Note: the PDK is modified. The flow below ran on ASAP7 with modified .lib files, in which the cells' delays, pin capacitances and power were randomly rescaled. The results are therefore not those of the original ASAP7. The other PDK files (.lef, .gds, wire RC) are unchanged.

### src/rtl/mem_loader_pkg.sv
// Shared constants for the boot/reload frame loader and the D/I memory splitter.
package mem_loader_pkg;

   localparam logic [7:0] SYNC_BYTE = 8'hA5;
   localparam logic [7:0] TARGET_D  = 8'h00;
   localparam logic [7:0] TARGET_I  = 8'h01;

   localparam logic DIRECT_TO_D = 1'b0;
   localparam logic DIRECT_TO_I = 1'b1;

   localparam logic [2:0] ST_IDLE    = 3'd0;
   localparam logic [2:0] ST_TARGET  = 3'd1;
   localparam logic [2:0] ST_LEN_H   = 3'd2;
   localparam logic [2:0] ST_LEN_L   = 3'd3;
   localparam logic [2:0] ST_PAYLOAD = 3'd4;
   localparam logic [2:0] ST_CHECK   = 3'd5;

   function automatic logic [7:0] csum_next(input logic [7:0] acc, input logic [7:0] b);
      return acc ^ b;
   endfunction

endpackage

### src/rtl/loader_timeout.sv
// Inter-byte watchdog: counts idle cycles while running, fires once on the LIMIT-th
// idle cycle; a clear in the same cycle suppresses the expiry.
module loader_timeout #(
   parameter int unsigned LIMIT = 100000
) (
   input  logic clk,
   input  logic rst,
   input  logic clear,
   input  logic run,
   output logic expire
);

   localparam int unsigned CW = (LIMIT > 1) ? $clog2(LIMIT) : 1;
   localparam logic [CW-1:0] LAST = CW'(LIMIT - 1);

   logic [CW-1:0] count_r;

   assign expire = run && !clear && (count_r == LAST);

   // idle-cycle counter, restarted by any received byte or by leaving a frame
   always_ff @(posedge clk or posedge rst) begin
      if (rst) begin
         count_r <= {CW{1'b0}};
      end else if (clear || !run || expire) begin
         count_r <= {CW{1'b0}};
      end else begin
         count_r <= count_r + CW'(1);
      end
   end

endmodule

### src/rtl/mem_loader.sv
// Frame parser feeding the D/I memory splitter: sync, target, 16-bit length,
// payload written from address 0, XOR checksum.
module mem_loader
   import mem_loader_pkg::*;
#(
   parameter int DATA_WIDTH     = 8,
   parameter int ADDR_WIDTH     = 10,
   parameter int TIMEOUT_CYCLES = 100000
) (
   input  logic                  clk,
   input  logic                  rst,
   input  logic [7:0]            rx_data,
   input  logic                  rx_valid,
   output logic [DATA_WIDTH-1:0] out_data,
   output logic                  out_enable,
   output logic                  out_selector,
   output logic [ADDR_WIDTH-1:0] out_addr,
   output logic                  busy,
   output logic                  done,
   output logic                  error
);

   localparam int IW = ADDR_WIDTH + 1;
   localparam logic [16:0] MAX_LEN = 17'(2 ** ADDR_WIDTH);

   logic [2:0]            state_r;
   logic [7:0]            lenh_r;
   logic [7:0]            csum_r;
   logic [IW-1:0]         len_r;
   logic [IW-1:0]         idx_r;
   logic                  sel_r;
   logic                  en_r;
   logic                  done_r;
   logic                  err_r;
   logic [DATA_WIDTH-1:0] data_r;
   logic [ADDR_WIDTH-1:0] addr_r;

   logic [16:0]   len_full_s;
   logic [IW-1:0] idx_next_s;
   logic          expire_s;
   logic          tmo_run_s;

   assign len_full_s = {1'b0, lenh_r, rx_data};
   assign idx_next_s = idx_r + IW'(1);
   assign tmo_run_s  = (state_r != ST_IDLE);

   loader_timeout #(
      .LIMIT (TIMEOUT_CYCLES)
   ) u_timeout (
      .clk    (clk),
      .rst    (rst),
      .clear  (rx_valid),
      .run    (tmo_run_s),
      .expire (expire_s)
   );

   // frame FSM; a byte always wins over a same-cycle timeout
   always_ff @(posedge clk or posedge rst) begin
      if (rst) begin
         state_r <= ST_IDLE;
         lenh_r  <= 8'h00;
         csum_r  <= 8'h00;
         len_r   <= {IW{1'b0}};
         idx_r   <= {IW{1'b0}};
         sel_r   <= DIRECT_TO_D;
         en_r    <= 1'b0;
         done_r  <= 1'b0;
         err_r   <= 1'b0;
         data_r  <= {DATA_WIDTH{1'b0}};
         addr_r  <= {ADDR_WIDTH{1'b0}};
      end else begin
         en_r   <= 1'b0;
         done_r <= 1'b0;
         err_r  <= 1'b0;
         if (rx_valid) begin
            case (state_r)
               ST_IDLE: begin
                  if (rx_data == SYNC_BYTE) begin
                     state_r <= ST_TARGET;
                     csum_r  <= 8'h00;
                  end
               end
               ST_TARGET: begin
                  csum_r <= csum_next(8'h00, rx_data);
                  if (rx_data == TARGET_D) begin
                     sel_r   <= DIRECT_TO_D;
                     state_r <= ST_LEN_H;
                  end else if (rx_data == TARGET_I) begin
                     sel_r   <= DIRECT_TO_I;
                     state_r <= ST_LEN_H;
                  end else begin
                     err_r   <= 1'b1;
                     sel_r   <= DIRECT_TO_D;
                     state_r <= ST_IDLE;
                  end
               end
               ST_LEN_H: begin
                  lenh_r  <= rx_data;
                  csum_r  <= csum_next(csum_r, rx_data);
                  state_r <= ST_LEN_L;
               end
               ST_LEN_L: begin
                  csum_r <= csum_next(csum_r, rx_data);
                  if (len_full_s > MAX_LEN) begin
                     err_r   <= 1'b1;
                     sel_r   <= DIRECT_TO_D;
                     state_r <= ST_IDLE;
                  end else if (len_full_s == 17'd0) begin
                     state_r <= ST_CHECK;
                  end else begin
                     len_r   <= len_full_s[IW-1:0];
                     idx_r   <= {IW{1'b0}};
                     state_r <= ST_PAYLOAD;
                  end
               end
               ST_PAYLOAD: begin
                  en_r   <= 1'b1;
                  data_r <= DATA_WIDTH'(rx_data);
                  addr_r <= idx_r[ADDR_WIDTH-1:0];
                  csum_r <= csum_next(csum_r, rx_data);
                  idx_r  <= idx_next_s;
                  if (idx_next_s == len_r) begin
                     state_r <= ST_CHECK;
                  end
               end
               ST_CHECK: begin
                  if (rx_data == csum_r) begin
                     done_r <= 1'b1;
                  end else begin
                     err_r <= 1'b1;
                  end
                  sel_r   <= DIRECT_TO_D;
                  state_r <= ST_IDLE;
               end
               default: begin
                  sel_r   <= DIRECT_TO_D;
                  state_r <= ST_IDLE;
               end
            endcase
         end else if (expire_s) begin
            err_r   <= 1'b1;
            sel_r   <= DIRECT_TO_D;
            state_r <= ST_IDLE;
         end
      end
   end

   assign out_data     = data_r;
   assign out_enable   = en_r;
   assign out_selector = sel_r;
   assign out_addr     = addr_r;
   assign busy         = (state_r != ST_IDLE);
   assign done         = done_r;
   assign error        = err_r;

endmodule

### config.mk
export PLATFORM = asap7
export DESIGN_NAME = mem_loader
export DESIGN_NICKNAME = d
export VERILOG_FILES = /design/src/rtl/mem_loader_pkg.sv /design/src/rtl/loader_timeout.sv /design/src/rtl/mem_loader.sv
export SDC_FILE = /design/constraint.sdc
export NUM_CORES = 1
export LEC_CHECK = 0
export BC_NLDM_LIB_FILES = /design/modified/asap7sc7p5t_AO_RVT_FF_nldm_211120.lib /design/modified/asap7sc7p5t_INVBUF_RVT_FF_nldm_220122.lib /design/modified/asap7sc7p5t_OA_RVT_FF_nldm_211120.lib /design/modified/asap7sc7p5t_SIMPLE_RVT_FF_nldm_211120.lib /design/modified/asap7sc7p5t_SEQ_RVT_FF_nldm_220123.lib
export BUFFER_PORTS_ARGS = -buffer_cell BUFx2_ASAP7_75t_R
export CORE_MARGIN = 1.2
export CORE_UTILIZATION = 61
export CORNER = BC
export CTS_CLUSTER_DIAMETER = 50
export DETAILED_ROUTE_END_ITERATION = 8
export HOLD_SLACK_MARGIN = 12.0
export PLACE_DENSITY = 0.89
export SYNTH_ARGS = -nofsm -noshare
export SYNTH_HDL_FRONTEND = slang
export SYNTH_SLANG_ARGS = --single-unit
### constraint.sdc
# times in ps, capacitances in fF
create_clock -name clk -period 243 [get_ports clk]
set_clock_uncertainty 15 [all_clocks]
set_input_delay 12.15 -clock clk [delete_from_list [all_inputs] [get_ports clk]]
set_output_delay 12.15 -clock clk [all_outputs]
set_load 0.5 [all_outputs]
### asap7_excerpts/config.mk
# Some lines of asap7/config.mk
# The design's config.mk overrides what is set with ?=.
export DONT_USE_CELLS          = *x1p*_ASAP7* *xp*_ASAP7*
export DONT_USE_CELLS          += SDF* ICG*
export IO_PLACER_H             ?= M4
export IO_PLACER_V             ?= M5
export PLACE_DENSITY ?= 0.60
export MIN_ROUTING_LAYER       ?= M2
export MIN_CLK_ROUTING_LAYER   ?= M4
export MAX_ROUTING_LAYER       ?= M7
### asap7_excerpts/tech.lef
# Some lines of asap7/lef/asap7_tech_1x_201209.lef
LAYER M1
  TYPE ROUTING ;
  DIRECTION VERTICAL ;
  PITCH 0.036 ;
  WIDTH 0.018 ;
END M1
LAYER M2
  TYPE ROUTING ;
  DIRECTION HORIZONTAL ;
  WIDTH 0.018 ;
  PITCH 0.045 0.036 ;
END M2
LAYER M3
  TYPE ROUTING ;
  DIRECTION VERTICAL ;
  PITCH 0.036 ;
  WIDTH 0.018 ;
END M3
LAYER M4
  TYPE ROUTING ;
  DIRECTION HORIZONTAL ;
  PITCH 0.048 ;
  WIDTH 0.024 ;
END M4
LAYER M5
  TYPE ROUTING ;
  DIRECTION VERTICAL ;
  PITCH 0.048 ;
  WIDTH 0.024 ;
END M5
LAYER M6
  TYPE ROUTING ;
  DIRECTION HORIZONTAL ;
  PITCH 0.064 ;
  WIDTH 0.032 ;
END M6
LAYER M7
  TYPE ROUTING ;
  DIRECTION VERTICAL ;
  PITCH 0.064 ;
  WIDTH 0.032 ;
  TYPE ROUTING ;
  DIRECTION VERTICAL ;
END M7
# Some lines of asap7/lef/asap7sc7p5t_28_R_1x_220121a.lef
SITE asap7sc7p5t
  CLASS CORE ;
  SIZE 0.054 BY 0.270 ;
END asap7sc7p5t
### asap7_excerpts/setRC.tcl
# Some lines of asap7/setRC.tcl
# Resistance in kohm and capacitance in fF, per um of wire. Final timing uses extracted values instead.
set_layer_rc -layer M2 -resistance 4.62311E-02 -capacitance 1.84542E-01
set_layer_rc -layer M3 -resistance 3.63251E-02 -capacitance 1.53955E-01
set_layer_rc -layer M4 -resistance 2.03083E-02 -capacitance 1.89434E-01
set_layer_rc -layer M5 -resistance 1.93005E-02 -capacitance 1.71593E-01
set_layer_rc -layer M6 -resistance 1.18619E-02 -capacitance 1.76146E-01
set_layer_rc -layer M7 -resistance 1.25311E-02 -capacitance 1.47030E-01
set_wire_rc -signal -resistance 3.23151E-02 -capacitance 1.73323E-01
set_wire_rc -clock -resistance 5.13971E-02 -capacitance 1.44549E-01
### asap7_excerpts/modified/cells.lib
/* Modified .lib (not the original ASAP7 values) */
/* An excerpt, not the whole library; the values are the modified ones that the flow read. It holds,
   for a selection of cell families, the type with the most total area after synthesis (run 1). It
   also covers part of the worst setup path after layout (run 1). Some of that path's arcs have
   their delay table, with only the index points near the path's slews and loads. Where several
   tables fit an arc's edges, the slowest sets its delay; tables that set no delay on this path are
   left out. Further tables are examples, with their first few index points only. Units and nominal
   conditions, the same in each file, are given once. Other cells, attributes and tables are
   omitted. */
/* /design/modified/asap7sc7p5t_AO_RVT_FF_nldm_211120.lib (modified) */
library (asap7sc7p5t_AO_RVT_FF_nldm_211120) {
  delay_model : table_lookup;
  capacitive_load_unit (1,ff);
  leakage_power_unit : "1pW";
  time_unit : "1ps";
  voltage_unit : "1V";
  nom_voltage : 0.77;
  lu_table_template (delay_template_7x7_x1) {
    variable_1 : input_net_transition;
    variable_2 : total_output_net_capacitance;
  }
  cell (AO21x1_ASAP7_75t_R) {
    area : 0.08748;
    leakage_power () {
      value : 59.0509;
    }
    pin (Y) {
      direction : output;
      function : "(A1 * A2) + (B)";
      timing () {
        related_pin : "A1";
        timing_sense : positive_unate;
        timing_type : combinational;
        cell_rise (delay_template_7x7_x1) {
          index_1 ("5, 10, 20");
          index_2 ("0.72, 1.44, 2.88");
          values ( \
            "8.4908, 10.0572, 12.8628", \
            "9.09537, 10.6643, 13.4662", \
            "10.0964, 11.694, 14.5257" \
          );
        }
      }
    }
    pin (A1) {
      direction : input;
      capacitance : 0.75641;
      rise_capacitance : 0.75641;
      fall_capacitance : 0.746148;
    }
    pin (A2) {
      direction : input;
      capacitance : 0.773691;
      rise_capacitance : 0.773691;
      fall_capacitance : 0.773481;
    }
    pin (B) {
      direction : input;
      capacitance : 0.774045;
      rise_capacitance : 0.764718;
      fall_capacitance : 0.774045;
    }
  }
}
/* /design/modified/asap7sc7p5t_INVBUF_RVT_FF_nldm_220122.lib (modified) */
library (asap7sc7p5t_INVBUF_RVT_FF_nldm_211120) {
  lu_table_template (delay_template_7x7_x1) {
    variable_1 : input_net_transition;
    variable_2 : total_output_net_capacitance;
  }
  cell (BUFx2_ASAP7_75t_R) {
    area : 0.0729;
    leakage_power () {
      value : 58.2757;
    }
    pin (Y) {
      direction : output;
      function : "A";
      timing () {
        related_pin : "A";
        timing_sense : positive_unate;
        timing_type : combinational;
        cell_rise (delay_template_7x7_x1) {
          index_1 ("5, 10");
          index_2 ("1.44, 2.88, 5.76");
          values ( \
            "12.7047, 14.9943, 19.0544", \
            "14.2312, 16.5151, 20.5776" \
          );
        }
      }
    }
    pin (A) {
      direction : input;
      capacitance : 0.709762;
      rise_capacitance : 0.709762;
      fall_capacitance : 0.709348;
    }
  }
  cell (INVx1_ASAP7_75t_R) {
    area : 0.04374;
    leakage_power () {
      value : 38.161;
    }
    pin (Y) {
      direction : output;
      function : "!A";
      timing () {
        related_pin : "A";
        timing_sense : negative_unate;
        timing_type : combinational;
        cell_fall (delay_template_7x7_x1) {
          index_1 ("10, 20");
          index_2 ("11.52, 23.04, 46.08");
          values ( \
            "22.8167, 42.206, 81.0059", \
            "25.1378, 44.5561, 83.3529" \
          );
        }
      }
    }
    pin (A) {
      direction : input;
      capacitance : 0.656367;
      rise_capacitance : 0.656331;
      fall_capacitance : 0.656367;
    }
  }
}
/* /design/modified/asap7sc7p5t_OA_RVT_FF_nldm_211120.lib (modified) */
library (asap7sc7p5t_OA_RVT_FF_nldm_211120) {
  lu_table_template (delay_template_7x7_x1) {
    variable_1 : input_net_transition;
    variable_2 : total_output_net_capacitance;
  }
  power_lut_template (power_template_7x7_x1) {
    variable_1 : input_transition_time;
    variable_2 : total_output_net_capacitance;
  }
  cell (OA21x2_ASAP7_75t_R) {
    area : 0.10206;
    leakage_power () {
      value : 78.1394;
    }
    pin (Y) {
      direction : output;
      function : "(A1 * B) + (A2 * B)";
      timing () {
        related_pin : "B";
        timing_sense : positive_unate;
        timing_type : combinational;
        when : "(A1 * !A2)";
        cell_rise (delay_template_7x7_x1) {
          index_1 ("20, 40");
          index_2 ("1.44, 2.88, 5.76");
          values ( \
            "15.1453, 17.1818, 20.6878", \
            "17.3704, 19.4601, 23.0183" \
          );
        }
      }
      internal_power () {
        related_pin : "B";
        when : "(!A1 * A2)";
        rise_power (power_template_7x7_x1) {
          index_1 ("5, 10, 20");
          index_2 ("1.44, 2.88");
          values ( \
            "0.145926, 0.152679", \
            "0.141961, 0.148266", \
            "0.138764, 0.143276" \
          );
        }
      }
    }
    pin (A1) {
      direction : input;
      capacitance : 0.599806;
      rise_capacitance : 0.591816;
      fall_capacitance : 0.599806;
    }
    pin (A2) {
      direction : input;
      capacitance : 0.629035;
      rise_capacitance : 0.629035;
      fall_capacitance : 0.628968;
    }
    pin (B) {
      direction : input;
      capacitance : 0.617231;
      rise_capacitance : 0.617231;
      fall_capacitance : 0.610374;
    }
  }
}
/* /design/modified/asap7sc7p5t_SIMPLE_RVT_FF_nldm_211120.lib (modified) */
library (asap7sc7p5t_SIMPLE_RVT_FF_nldm_250407) {
  lu_table_template (delay_template_7x7) {
    variable_1 : input_net_transition;
    variable_2 : total_output_net_capacitance;
  }
  power_lut_template (power_template_7x7) {
    variable_1 : input_transition_time;
    variable_2 : total_output_net_capacitance;
  }
  cell (AND3x1_ASAP7_75t_R) {
    area : 0.08748;
    cell_leakage_power : 68.9961;
    leakage_power () {
      value : 68.9961;
    }
    pin (Y) {
      direction : output;
      function : "(A * B * C)";
      timing () {
        related_pin : "A";
        timing_sense : positive_unate;
        timing_type : combinational;
        cell_rise (delay_template_7x7) {
          index_1 ("5, 10, 20");
          index_2 ("0.72, 1.44");
          values ( \
            "11.0637, 12.8619", \
            "11.9458, 13.7339", \
            "13.6942, 15.4917" \
          );
        }
      }
    }
    pin (A) {
      direction : input;
      capacitance : 0.849319;
      rise_capacitance : 0.848149;
      fall_capacitance : 0.849319;
    }
    pin (B) {
      direction : input;
      capacitance : 0.796181;
      rise_capacitance : 0.796181;
      fall_capacitance : 0.781659;
    }
    pin (C) {
      direction : input;
      capacitance : 0.839042;
      rise_capacitance : 0.839042;
      fall_capacitance : 0.823521;
    }
  }
  cell (NAND2x1_ASAP7_75t_R) {
    area : 0.08748;
    cell_leakage_power : 94.9296;
    leakage_power () {
      value : 94.9296;
    }
    pin (Y) {
      direction : output;
      function : "(!A) + (!B)";
      timing () {
        related_pin : "B";
        timing_sense : negative_unate;
        timing_type : combinational;
        cell_rise (delay_template_7x7) {
          index_1 ("40, 80, 160");
          index_2 ("1.44, 2.88, 5.76");
          values ( \
            "18.3492, 24.6228, 34.4374", \
            "24.9147, 33.1389, 46.1307", \
            "34.6178, 45.5704, 62.6683" \
          );
        }
      }
      internal_power () {
        related_pin : "B";
        rise_power (power_template_7x7) {
          index_1 ("5, 10, 20");
          index_2 ("0.72, 1.44");
          values ( \
            "0.233093, 0.254846", \
            "0.212594, 0.231467", \
            "0.205348, 0.216638" \
          );
        }
      }
    }
    pin (A) {
      direction : input;
      capacitance : 0.981872;
      rise_capacitance : 0.981872;
      fall_capacitance : 0.951232;
    }
    pin (B) {
      direction : input;
      capacitance : 0.9833;
      rise_capacitance : 0.981835;
      fall_capacitance : 0.9833;
    }
  }
  cell (NOR2x1_ASAP7_75t_R) {
    area : 0.08748;
    cell_leakage_power : 31.6523;
    leakage_power () {
      value : 31.6523;
    }
    pin (Y) {
      direction : output;
      function : "(!A * !B)";
      timing () {
        related_pin : "A";
        timing_sense : negative_unate;
        timing_type : combinational;
        cell_rise (delay_template_7x7) {
          index_1 ("5, 10");
          index_2 ("0.72, 1.44");
          values ( \
            "5.76612, 7.3715", \
            "6.80184, 8.45846" \
          );
        }
      }
    }
    pin (A) {
      direction : input;
      capacitance : 1.00228;
      rise_capacitance : 0.96853;
      fall_capacitance : 1.00228;
    }
    pin (B) {
      direction : input;
      capacitance : 1.01585;
      rise_capacitance : 1.01585;
      fall_capacitance : 1.01405;
    }
  }
  cell (OR3x1_ASAP7_75t_R) {
    area : 0.08748;
    pin (Y) {
      direction : output;
      function : "(A) + (B) + (C)";
      timing () {
        related_pin : "C";
        timing_sense : positive_unate;
        timing_type : combinational;
        cell_rise (delay_template_7x7) {
          index_1 ("20, 40");
          index_2 ("2.88, 5.76");
          values ( \
            "13.9616, 19.1029", \
            "15.9988, 21.1743" \
          );
        }
      }
    }
    pin (A) {
      direction : input;
      capacitance : 0.843267;
      rise_capacitance : 0.843267;
      fall_capacitance : 0.841682;
    }
    pin (B) {
      direction : input;
      capacitance : 0.791011;
      rise_capacitance : 0.775883;
      fall_capacitance : 0.791011;
    }
    pin (C) {
      direction : input;
      capacitance : 0.833686;
      rise_capacitance : 0.81678;
      fall_capacitance : 0.833686;
    }
  }
  cell (OR4x1_ASAP7_75t_R) {
    area : 0.10206;
    cell_leakage_power : 66.9243;
    leakage_power () {
      value : 66.9243;
    }
    pin (Y) {
      direction : output;
      function : "(A) + (B) + (C) + (D)";
    }
    pin (A) {
      direction : input;
      capacitance : 0.84744;
      rise_capacitance : 0.84744;
      fall_capacitance : 0.84544;
    }
    pin (B) {
      direction : input;
      capacitance : 0.791602;
      rise_capacitance : 0.776766;
      fall_capacitance : 0.791602;
    }
    pin (C) {
      direction : input;
      capacitance : 0.789911;
      rise_capacitance : 0.773569;
      fall_capacitance : 0.789911;
    }
    pin (D) {
      direction : input;
      capacitance : 0.813271;
      rise_capacitance : 0.795504;
      fall_capacitance : 0.813271;
    }
  }
  cell (TIEHIx1_ASAP7_75t_R) {
    area : 0.04374;
    cell_leakage_power : 1.08971;
    leakage_power () {
      value : 1.08971;
    }
    pin (H) {
      direction : output;
      function : "1";
    }
  }
  cell (XNOR2x2_ASAP7_75t_R) {
    area : 0.16038;
    cell_leakage_power : 121.948;
    leakage_power () {
      value : 121.948;
    }
    pin (Y) {
      direction : output;
      function : "(A * B) + (!A * !B)";
      timing () {
        related_pin : "A";
        timing_sense : non_unate;
        timing_type : combinational;
        cell_rise (delay_template_7x7) {
          index_1 ("5, 10, 20");
          index_2 ("1.44, 2.88");
          values ( \
            "13.6853, 15.1818", \
            "14.4479, 15.9479", \
            "15.7825, 17.2806" \
          );
        }
      }
    }
    pin (A) {
      direction : input;
      capacitance : 1.36362;
      rise_capacitance : 1.35555;
      fall_capacitance : 1.36362;
    }
    pin (B) {
      direction : input;
      capacitance : 1.27807;
      rise_capacitance : 1.27807;
      fall_capacitance : 1.15695;
    }
  }
}
/* /design/modified/asap7sc7p5t_SEQ_RVT_FF_nldm_220123.lib (modified) */
library (asap7sc7p5t_SEQ_RVT_FF_nldm_220123) {
  lu_table_template (delay_template_7x7) {
    variable_1 : input_net_transition;
    variable_2 : total_output_net_capacitance;
  }
  power_lut_template (passive_power_template_7x1) {
    variable_1 : input_transition_time;
  }
  cell (DFFASRHQNx1_ASAP7_75t_R) {
    area : 0.37908;
    leakage_power () {
      value : 139.19;
    }
    pin (QN) {
      direction : output;
      function : "IQN";
      timing () {
        related_pin : "CLK";
        timing_sense : non_unate;
        timing_type : rising_edge;
        cell_fall (delay_template_7x7) {
          index_1 ("10, 20, 40");
          index_2 ("5.76, 11.52, 23.04");
          values ( \
            "52.1324, 66.1141, 91.0521", \
            "54.657, 68.6363, 93.5694", \
            "58.3879, 72.3757, 97.3395" \
          );
        }
      }
    }
    pin (CLK) {
      direction : input;
      capacitance : 0.467931;
      rise_capacitance : 0.467931;
      fall_capacitance : 0.467751;
      internal_power () {
        when : "(!D * !RESETN * !SETN * !QN)";
        rise_power (passive_power_template_7x1) {
          index_1 ("5, 10");
          values ( \
            "0.22746, 0.224169" \
          );
        }
      }
    }
    pin (D) {
      direction : input;
      capacitance : 0.579789;
      rise_capacitance : 0.579789;
      fall_capacitance : 0.577075;
    }
    pin (RESETN) {
      direction : input;
      capacitance : 0.746705;
      rise_capacitance : 0.746705;
      fall_capacitance : 0.744282;
    }
    pin (SETN) {
      direction : input;
      capacitance : 1.08295;
      rise_capacitance : 1.08076;
      fall_capacitance : 1.08295;
    }
    ff (IQN,IQNN) {
      clear : "!SETN";
      clocked_on : "CLK";
      next_state : "!D";
      preset : "!RESETN";
    }
  }
}
# results with the modified .lib
**Yosys cells after proc, flatten, opt, wreduce, memory -nomap -nowiden**

Cells that the tools add are included.

- Register bits: 80
- Bits of input ports: 11
- Output and inout bits: 23
- Word-level logic and storage cells: 90

- $add $sub $neg: 2
- $lt $le $gt $ge: 1
- Eq/ne operators: 17
- Mux-type cells: 33
- Bitwise logic cells: 3
- Reductions and logical operators: 22

Operator list:

| kind | count |
|---|---|
| 8-bit case mux with 3 select lines | 1 |
| 11-bit 2-to-1 mux | 2 |
| 11-bit case mux with 2 select lines | 1 |
| 17-bit by 1-bit adder with 17-bit output, second input constant | 1 |
| 17-bit equality test, second input constant | 1 |
| 17-bit zero test | 1 |
| 1-bit 2-to-1 mux | 17 |
| 17-bit 2-to-1 mux | 1 |
| 16-bit by 11-bit greater-than comparator with 1-bit output, second input constant | 1 |
| 3-bit 2-to-1 mux | 5 |
| 3-bit case mux with 5 select lines | 1 |
| 11-bit by 1-bit adder with 11-bit output, second input constant | 1 |
| 11-bit equality test | 1 |
| 3-bit != test, second input constant | 3 |
| 3-bit AND reduction | 3 |
| 8-bit by 1-bit equality test with 1-bit output, second input constant | 1 |
| 8-bit equality test | 1 |
| 8-bit equality test, second input constant | 1 |
| 8-bit zero test | 1 |
| 8-bit 2-to-1 mux | 1 |
| 2-bit != test, second input constant | 4 |
| 4-bit AND reduction | 2 |
| 8-bit XOR | 1 |
| 3-bit by 2-bit equality test with 1-bit output, second input constant | 2 |
| other kinds (13) | 24 |

**Depth between registers and ports, before layout**

Gate-level depths: netlist (run 1).

- Depth in word-level cells: 5
- Gate-level depth with buffers: 8
- Depth with buffers taken out: 6

**Modules after synthesis**

Synthesis (run 1) repeated with hierarchy kept, for this count alone.

- Cells, all modules: 459
- Area total of the unflattened synthesis: 66.820 um^2

By module, submodules not included:

| module | times used | cells each | area an instance (um^2) | seq. area each (um^2) |
|---|---|---|---|---|
| mem_loader | 1 | 379 | 53.552 | 23.882 |
| loader_timeout | 1 | 80 | 13.268 | 6.444 |

**Worst setup path before layout (run 1)**

OpenSTA, ideal clock, no wires.

- Kind: register to register
- Start: register u_timeout.count_r[0]
- End: register u_timeout.count_r[16]
- Setup time: 13.0 ps
- Arrival time: 170.8 ps
- Required time: 215.0 ps
- Path slack: 44.2 ps
- Cell stages (with the launch flop): 7
- Buffers on the path: 0
- Period minus slack after synthesis: 198.8 ps
- Cell sequence: DFFASRHQNx1 -> OR5x1 -> OR4x1 -> OR3x1 -> OR4x1 -> XOR2x2 -> AND2x2

- Word-level cells in the longest chain between the ends: 4
- Elaborated cells between the ends (all ways): 5
- Those cells by class: add/sub: 1; eq/ne: 1; mux: 1; reduce/logical: 2

Ends and longest elaborated chain:

| what | RTL line | RTL |
|---|---|---|
| start: declaration | loader_timeout.sv:16 | `logic [CW-1:0] count_r;` |
| start signal: assignment | loader_timeout.sv:23 | `count_r <= {CW{1'b0}};` |
| start signal: assignment | loader_timeout.sv:25 | `count_r <= {CW{1'b0}};` |
| start signal: assignment | loader_timeout.sv:27 | `count_r <= count_r + CW'(1);` |
| branches (longest 3 deep; another with 17-bit by 1-bit adder with 17-bit output) | -- |  |
| 17-bit 2-to-1 mux (*) | loader_timeout.sv:24 | `end else if (clear \|\| !run \|\| expire) begin` |

Every way passes the cells marked *.
A chain may end at the register's enable or synchronous reset.

**Worst setup path in the final report (run 1)**

- Start: register state_r[1]
- End: register addr_r[8], in the netlist out_addr[8]

- Word-level cells in the longest chain between the ends: 2

Ends and longest elaborated chain:

| what | RTL line | RTL |
|---|---|---|
| start: declaration | mem_loader.sv:26 | `logic [2:0] state_r;` |
| start signal: assignment | mem_loader.sv:60 | `state_r <= ST_IDLE;` |
| start signal: assignment | mem_loader.sv:79 | `state_r <= ST_TARGET;` |
| start signal: assignment | mem_loader.sv:87 | `state_r <= ST_LEN_H;` |
| 3-bit equality test | mem_loader.sv:76 | `case (state_r)` |
| 2-bit AND reduction (no line) | -- |  |
| end signal: assignment | mem_loader.sv:70 | `addr_r <= {ADDR_WIDTH{1'b0}};` |
| end signal: assignment | mem_loader.sv:119 | `addr_r <= idx_r[ADDR_WIDTH-1:0];` |
| end: declaration | mem_loader.sv:36 | `logic [ADDR_WIDTH-1:0] addr_r;` |

Every way passes these cells.

**The excerpt's cells in the synthesized netlist (run 1)**

Instances and area:

| library cell | count | area (um^2) |
|---|---|---|
| DFFASRHQNx1 | 80 | 30.326 |
| NAND2x1 | 63 | 5.511 |
| OA21x2 | 51 | 5.205 |
| XNOR2x2 | 18 | 2.887 |
| AO21x1 | 23 | 2.012 |
| INVx1 | 44 | 1.925 |
| NOR2x1 | 21 | 1.837 |
| AND3x1 | 19 | 1.662 |
| OR4x1 | 15 | 1.531 |
| OR3x1 | 14 | 1.225 |
| BUFx2 | 10 | 0.729 |
| TIEHIx1 | 1 | 0.044 |
| types not in the excerpt (21) | 81 | 9.375 |
| total | 440 | 64.269 |

**Slew, load and delay along the final worst setup path (run 1)**

With extracted wires. A load is pins plus wire; the timer also models wire resistance, so a delay can differ from the table's value at that load.

- Kind: register to register
- Launch clock arrival: 49.8 ps

Arc by arc:

| library cell | timing arc | edge in and out | input wire delay (ps) | slew at the input (ps) | fanout | output load (fF) | cell delay (ps) |
|---|---|---|---|---|---|---|---|
| DFFASRHQNx1 | CLK -> QN | rise -> fall | 0.0 | 28.2 | 11 | 9.80 | 65.7 |
| NAND2x1 | B -> Y | fall -> rise | 0.7 | 56.5 | 3 | 2.80 | 27.7 |
| OR3x1 | C -> Y | rise -> rise | 0.2 | 32.7 | 4 | 3.45 | 16.2 |
| INVx1 | A -> Y | rise -> fall | 0.2 | 15.9 | 24 | 24.33 | 41.9 |
| NAND2x1 | B -> Y | fall -> rise | 7.2 | 99.7 | 2 | 1.97 | 30.5 |
| OA21x2 | B -> Y | rise -> rise | 0.1 | 35.2 | 1 | 0.62 | 15.7 |

- Arrival time: 255.9 ps
- Required time: 266.0 ps
- Path slack: 10.1 ps

# results with the modified .lib
==> results.json, run 1 <==
{
  "status": "complete, no violations",
  "n_antenna_cell": 0,
  "drcViolationCount": 0,
  "area.growth.synth_to_final_pct": 19.5,
  "cts.repair.resized": 0,
  "postCtsSetupRepairBufs": 0,
  "clock_latency_ps": 50,
  "wl_per_cell_microns": 1.78,
  "leakagePower_nw": 31.0,
  "worstHoldPathType": "input pin to flop",
  "row_count": 37,
  "critPathCaptureType": "flop",
  "grt_pass1_wl_mm": 2.04,
  "ff2ff_path_depth": 5,
  "vias": 4609,
  "synth_seq_area_share_pct": 47.2,
  "syn_area_sq_um": 64.3,
  "cts.clk_slew.worst_paths_ps": 28,
  "timing.final.crit_period_ps": 233,
  "h-tree-depth": 3,
  "synth_flop_cell": "DFFASRHQNx1",
  "worst-setup-path-type": "flop to flop",
  "async_flop_share_pct": 100,
  "rsz0062_at_grt": "no",
  "synth_common_cells": "DFFASRHQNx1, NAND2x1, OA21x2",
  "finalPower_w": 0.00172,
  "cp_max_fo": 24,
  "endpoint": "out_addr[8]$_DFFE_PP0P_",
  "maxCapViolations": 0,
  "totalWireLength_mm": 1.21,
  "viasPerCell": 6.77,
  "start_kind": "flop",
  "yosysMostFrequentCell": "DFFASRHQNx1",
  "worst_slew_pin_slew_ps": 117,
  "start_util_pct": 63.0,
  "setup_violations": 0,
  "dieArea_sq_um": 160,
  "report.final.slew_viol_count": 0,
  "cp-startpoint": "state_r[1]$_DFFE_PP0P_",
  "drive_gt1_share_pct": 34.4,
  "cts_made_buffers": 9,
  "relSlewSlack_pct": 63.5,
  "yosysUniqueCellTypes": 33,
  "grt-ovfl-total": 0,
  "rr_startpoint": "state_r[1]$_DFFE_PP0P_",
  "critical_path_required_ps": 266,
  "grt_pass1_vias": 4373,
  "nets": 614,
  "tritoncts": "done",
  "period_share_pct": 95.8,
  "post-dp-hpwl_microns": 831,
  "crit_arrival_ps": 256,
  "fill_cells": 484,
  "first_pass_iters": 3,
  "dpl.cell_count": 615,
  "io_buffers": 33,
  "antenna_left": 0,
  "clock_path_buffers": 2,
  "root_buffer": "BUFx2",
  "tns_ps": 0,
  "syn_inst": 440,
  "clock-sinks": 80,
  "die_h_microns": 12.7,
  "grt_usage_pct": 9.52,
  "syn_avg_cell_area_sq_um": 0.146,
  "synth.area.top_cells": "DFFASRHQNx1, NAND2x1, OA21x2",
  "p_per_area_nw_per_um2": 22300,
  "netlist.area_leader.share_pct": 47.2,
  "grt_max_degree": 29,
  "yosysTopAreaCell": "DFFASRHQNx1",
  "die_x_microns": 12.7,
  "synth-seq-cells": 80,
  "fin_cells": 681,
  "gp_congestion": 0.558,
  "reg2reg_slack_ps": 10,
  "drt_iter0_drc": 135,
  "yosysWarnings": 1,
  "max_freq_mhz": 4290,
  "max-vdd-ir-drop_uv": 8050,
  "core_area_sq_um": 102,
  "hold_violations": 0,
  "r2r-end": "out_addr[8]$_DFFE_PP0P_",
  "io_pins": 34
}
-- registers in the layout, summed over array words and instances (netlist names) --
signal             flops
len_r                 11
out_enable             1
out_addr              10
state_r                3
done                   1
idx_r                 11
out_selector           1
error                  1
csum_r                 8
lenh_r                 8
u_timeout.count_r     17
out_data               8
-- area by class of cell --
cell class                 instances  area (sq um)  share of cell area, %
multi-input combinational        297          30.5                   39.7
sequential                        80          30.3                   39.5
timing repair buffer              90          6.77                   8.81
tie                               80          3.50                   4.56
tap                               74          2.16                   2.81
inverter                          45          1.98                   2.58
clock buffer                      12          1.33                   1.73
clock inverter                     3         0.233                  0.304
-- critical path: stages (launching register included) --
cell	delay, ps
DFFASRHQNx1	66
NAND2x1	28
OR3x1	16
INVx1	42
NAND2x1	31
OA21x2	16
-- per-stage QoR --
stage | cell area, sq um | utilization [%] | hold WS (ps) | setup slack [ps]
floorplan | 67.7 | - | -3.07 | 44.2
CTS | 76.8 | 75.3 | 13.7 | 13.9
finish | 76.8 | 75.3 | 14.9 | 10.1
detailed placement | 71.5 | 70.2 | 19.1 | 19.4
global placement | 71.5 | 70.2 | 18.6 | 26.1
global route | 76.8 | 75.3 | 13.6 | 2.32
-- cell usage in the layout (no fill, tap or decap), types with 14 or more instances in the layout --
cell type and count:
AND3x1 19, AO21x1 23, BUFx2 93, DFFASRHQNx1 80, INVx1 45, NAND2x1 63
NOR2x1 21, OA21x2 51, OR3x1 14, OR4x1 15, TIEHIx1 80, XNOR2x2 18
-- where the power goes --
group | switching (W) | total (W) | leakage (nW) | internal (W)
Clock | 0.000172 | 0.000308 | 0.883 | 0.000136
Sequential | 0.000149 | 0.000570 | 6.59 | 0.000421
Combinational | 0.000424 | 0.000838 | 23.5 | 0.000414
-- what timing repair did --
| action | CTS | global route |
|---|---|---|
| hold buffers | 51 | 0 |
| endpoints found under the setup margin | 0 | 0 |
| endpoints found under the hold margin | 83 | 0 |
-- routing by layer --
layer / track usage, % / wire [microns] / vias up
M1: - / - / 1723
M7: 0 / 0 / -
M3: 20.1 / 650 / 321
M2: 21.3 / 403 / 2525
M6: 0 / 0 / 0
M4: 2.30 / 126 / 40
M5: 2.74 / 33 / 0
-- worst min path at each step --
stage | from | endpoint | slack, ps | cells past startpoint
3_3_place_gp | rx_data[3] | csum_r[3]$_DFFE_PP0P_ | 19 | 2
2_1_floorplan | rx_data[0] | csum_r[0]$_DFFE_PP0P_ | -3 | 1
5_1_grt | rx_data[1] | out_data[1]$_DFFE_PP0P_ | 14 | 6
3_5_place_dp | rx_data[3] | csum_r[3]$_DFFE_PP0P_ | 19 | 2
4_1_cts | rx_data[3] | out_data[3]$_DFFE_PP0P_ | 14 | 6
6_report | rx_data[6] | len_r[6]$_DFFE_PP0P_ | 15 | 6
-- cell families after synthesis --
kind of cell | Yosys count | synth area share [%]
DFF | 80 | 47.2
other | 1 | 0.0681
AOI/OAI and AO/OA | 104 | 17.4
xor gates and xnor gates | 25 | 6.24
buffers and inverters | 62 | 5.26
and+or+nand+nor | 168 | 23.9
(Power assumes the default switching activity.)
==> run 2, diff against run 1 <==
- GPL_TIMING_DRIVEN: default -> 0
# results with the modified .lib
==> run 2 against run 1 <==
  * Worst hold slack better by 1.0 ps
  * Sequential power is 3% lower
  * Via count is 2.8% higher
  * Utilization is 1.1 points higher
  * Design area is 1.5% higher
  * Combinational power is 5.1% higher
  * First-iteration DRC count is 1.5% lower
  * Largest power group unchanged
  * Highest routed layer unchanged
==> results.json, run 2 (synthesis results as in run 1) <==
{
  "whs_endpoint": "len_r[1]$_DFFE_PP0P_",
  "cp_max_fo": 6,
  "report.final.slew_viol_count": 0,
  "io_pins": 34,
  "critical_path_required_ps": 265,
  "gp_congestion": 0.541,
  "io_buffers": 32,
  "wl_m3_microns": 680,
  "hold_depth": 6,
  "leakagePower_nw": 31.8,
  "p_clk_share_pct": 16.2,
  "critPathSlowestCell": "DFFASRHQNx1",
  "final_common_cell": "BUFx2",
  "nets": 627,
  "cts.repair.resized": 0,
  "maxCapViolations": 0,
  "die_h_microns": 12.7,
  "cp_top_family": "simple AND/OR/NAND/NOR gates",
  "viasPerCell": 6.83,
  "antenna_left": 0,
  "rr_startpoint": "u_timeout.count_r[0]$_DFF_PP0_",
  "row_count": 37,
  "largest_reg_flops": 17,
  "period_share_pct": 87.8,
  "wl_per_cell_microns": 1.82,
  "crit_arrival_ps": 236,
  "worstPathCellList": "OR5x1, OR4x1, OR3x1, OR4x1, XOR2x2, AND2x2",
  "switchingPower_w": 0.000746,
  "dr_wl_m4_microns": 124,
  "wl_m2_microns": 418,
  "swShare_pct": 43.6,
  "grt_usage_pct": 9.78,
  "grt_pass1_vias": 4367,
  "worst_slew_pin_slew_ps": 81.8,
  "hp-start": "rx_data[1]",
  "n_antenna_cell": 0,
  "fill_cells": 470,
  "core_area_sq_um": 102,
  "die_x_microns": 12.7,
  "top_regs": "u_timeout.count_r: 17 flops, idx_r: 11 flops, len_r: 11 flops",
  "h-tree-depth": 3,
  "drt_iter0_drc": 133,
  "start_util_pct": 63.0,
  "max_freq_mhz": 4690,
  "whs_ps": 15.9,
  "drcViolationCount": 0,
  "hold_violations": 0,
  "p_per_area_nw_per_um2": 21900,
  "cts.clk_slew.worst_paths_ps": 27,
  "first_pass_iters": 4,
  "rsz0062_at_grt": "no",
  "cts_made_buffers": 9,
  "cpMostUsedCell": "OR4x1",
  "post-dp-hpwl_microns": 837,
  "root_buffer": "BUFx2",
  "relSlewSlack_pct": 74.4,
  "clock_path_buffers": 2,
  "grt_pass1_wl_mm": 2.08,
  "clock-sinks": 80,
  "largest_register": "u_timeout.count_r",
  "setup_violations": 0,
  "grt-ovfl-total": 0,
  "ff2ff_path_depth": 6,
  "area.growth.synth_to_final_pct": 21.3,
  "drive_gt1_share_pct": 36.0,
  "grt_max_degree": 30,
  "vias": 4738,
  "pwr-share-comb_pct": 51.5,
  "slowest_delay_ps": 54,
  "tritoncts": "done",
  "crit_buf_inv": 0,
  "totalWireLength_mm": 1.26,
  "timing.final.crit_period_ps": 213,
  "p_seq_share_pct": 32.3,
  "worstHoldPathType": "input pin to flop",
  "clock_latency_ps": 50,
  "worst-setup-path-type": "flop to flop",
  "cellInternalPower_w": 0.000965,
  "dieArea_sq_um": 160,
  "tns_ps": 0,
  "max-vdd-ir-drop_uv": 8100,
  "reg2reg_slack_ps": 30,
  "critPathCaptureType": "flop",
  "r2r-end": "u_timeout.count_r[16]$_DFF_PP0_",
  "final_cell_mix": "BUFx2, DFFASRHQNx1, TIEHIx1",
  "start_kind": "flop",
  "status": "complete, no violations"
}
==> run 2: power by group through the flow <==
stage               combinational, W  clock, W  sequential [W]
floorplan                   0.000662         0        0.000546
global placement            0.000796         0        0.000556
detailed placement          0.000812         0        0.000559
CTS                         0.000871  0.000276        0.000550
global route                0.000920  0.000290        0.000561
finish                      0.000881  0.000277        0.000552
==> run 2: worst min-delay path: cells and delay by family <==
kind	cells	cell delay (ps)
AO/OA/AOI/OAI	1	15
buffers and inverters	5	66
==> run 2: area by class of cell <==
cell class	instances	area [sq um]	area share, %
Tap cell	74	2.16	2.77
Timing Repair Buffer	86	6.71	8.60
Buffer	17	1.40	1.80
Clock buffer	15	1.36	1.74
Inverter	45	1.98	2.54
Multi-Input combinational cell	297	30.5	39.2
Tie cell	80	3.50	4.49
Sequential cell	80	30.3	38.9
==> run 2: how the worst max path moves through the flow <==
stage,startpoint,end,slack (ps),cells past startpoint
final,u_timeout.count_r[0]$_DFF_PP0_,u_timeout.count_r[16]$_DFF_PP0_,30,6
after global routing,u_timeout.count_r[0]$_DFF_PP0_,u_timeout.count_r[16]$_DFF_PP0_,27,6
after CTS,u_timeout.count_r[0]$_DFF_PP0_,u_timeout.count_r[16]$_DFF_PP0_,30,6
after detailed placement,u_timeout.count_r[0]$_DFF_PP0_,u_timeout.count_r[16]$_DFF_PP0_,36,6
after global placement,u_timeout.count_r[0]$_DFF_PP0_,u_timeout.count_r[16]$_DFF_PP0_,37,6
after floorplan,u_timeout.count_r[0]$_DFF_PP0_,u_timeout.count_r[16]$_DFF_PP0_,44,6
==> run 2: timing repair <==
| item | 4_1_cts | 5_1_grt |
|---|---|---|
| hold buffers | 52 | 0 |
| setup buffers | 0 | 0 |
| hold endpoints to repair | 81 | 0 |
==> run 2: through the flow <==
step                total power (W)  cells  instance area [sq um]  worst slack, ps  util [%]
global route                0.00177    694                   77.9             27.1      76.4
finish                      0.00171    694                   77.9             29.6      76.4
global placement            0.00135    625                   72.2             37.2      70.8
detailed placement          0.00137    627                   72.8             35.7      71.4
floorplan                   0.00121    519                   67.7             44.2         -
CTS                         0.00170    694                   77.9             30.4      76.4
==> run 2: routing by layer <==
metal	track usage, %	part of all wire, %
M6	0	0
M5	2.84	3.2
M2	21.3	33
M7	0	0
M3	20.9	54
M4	2.61	9.8
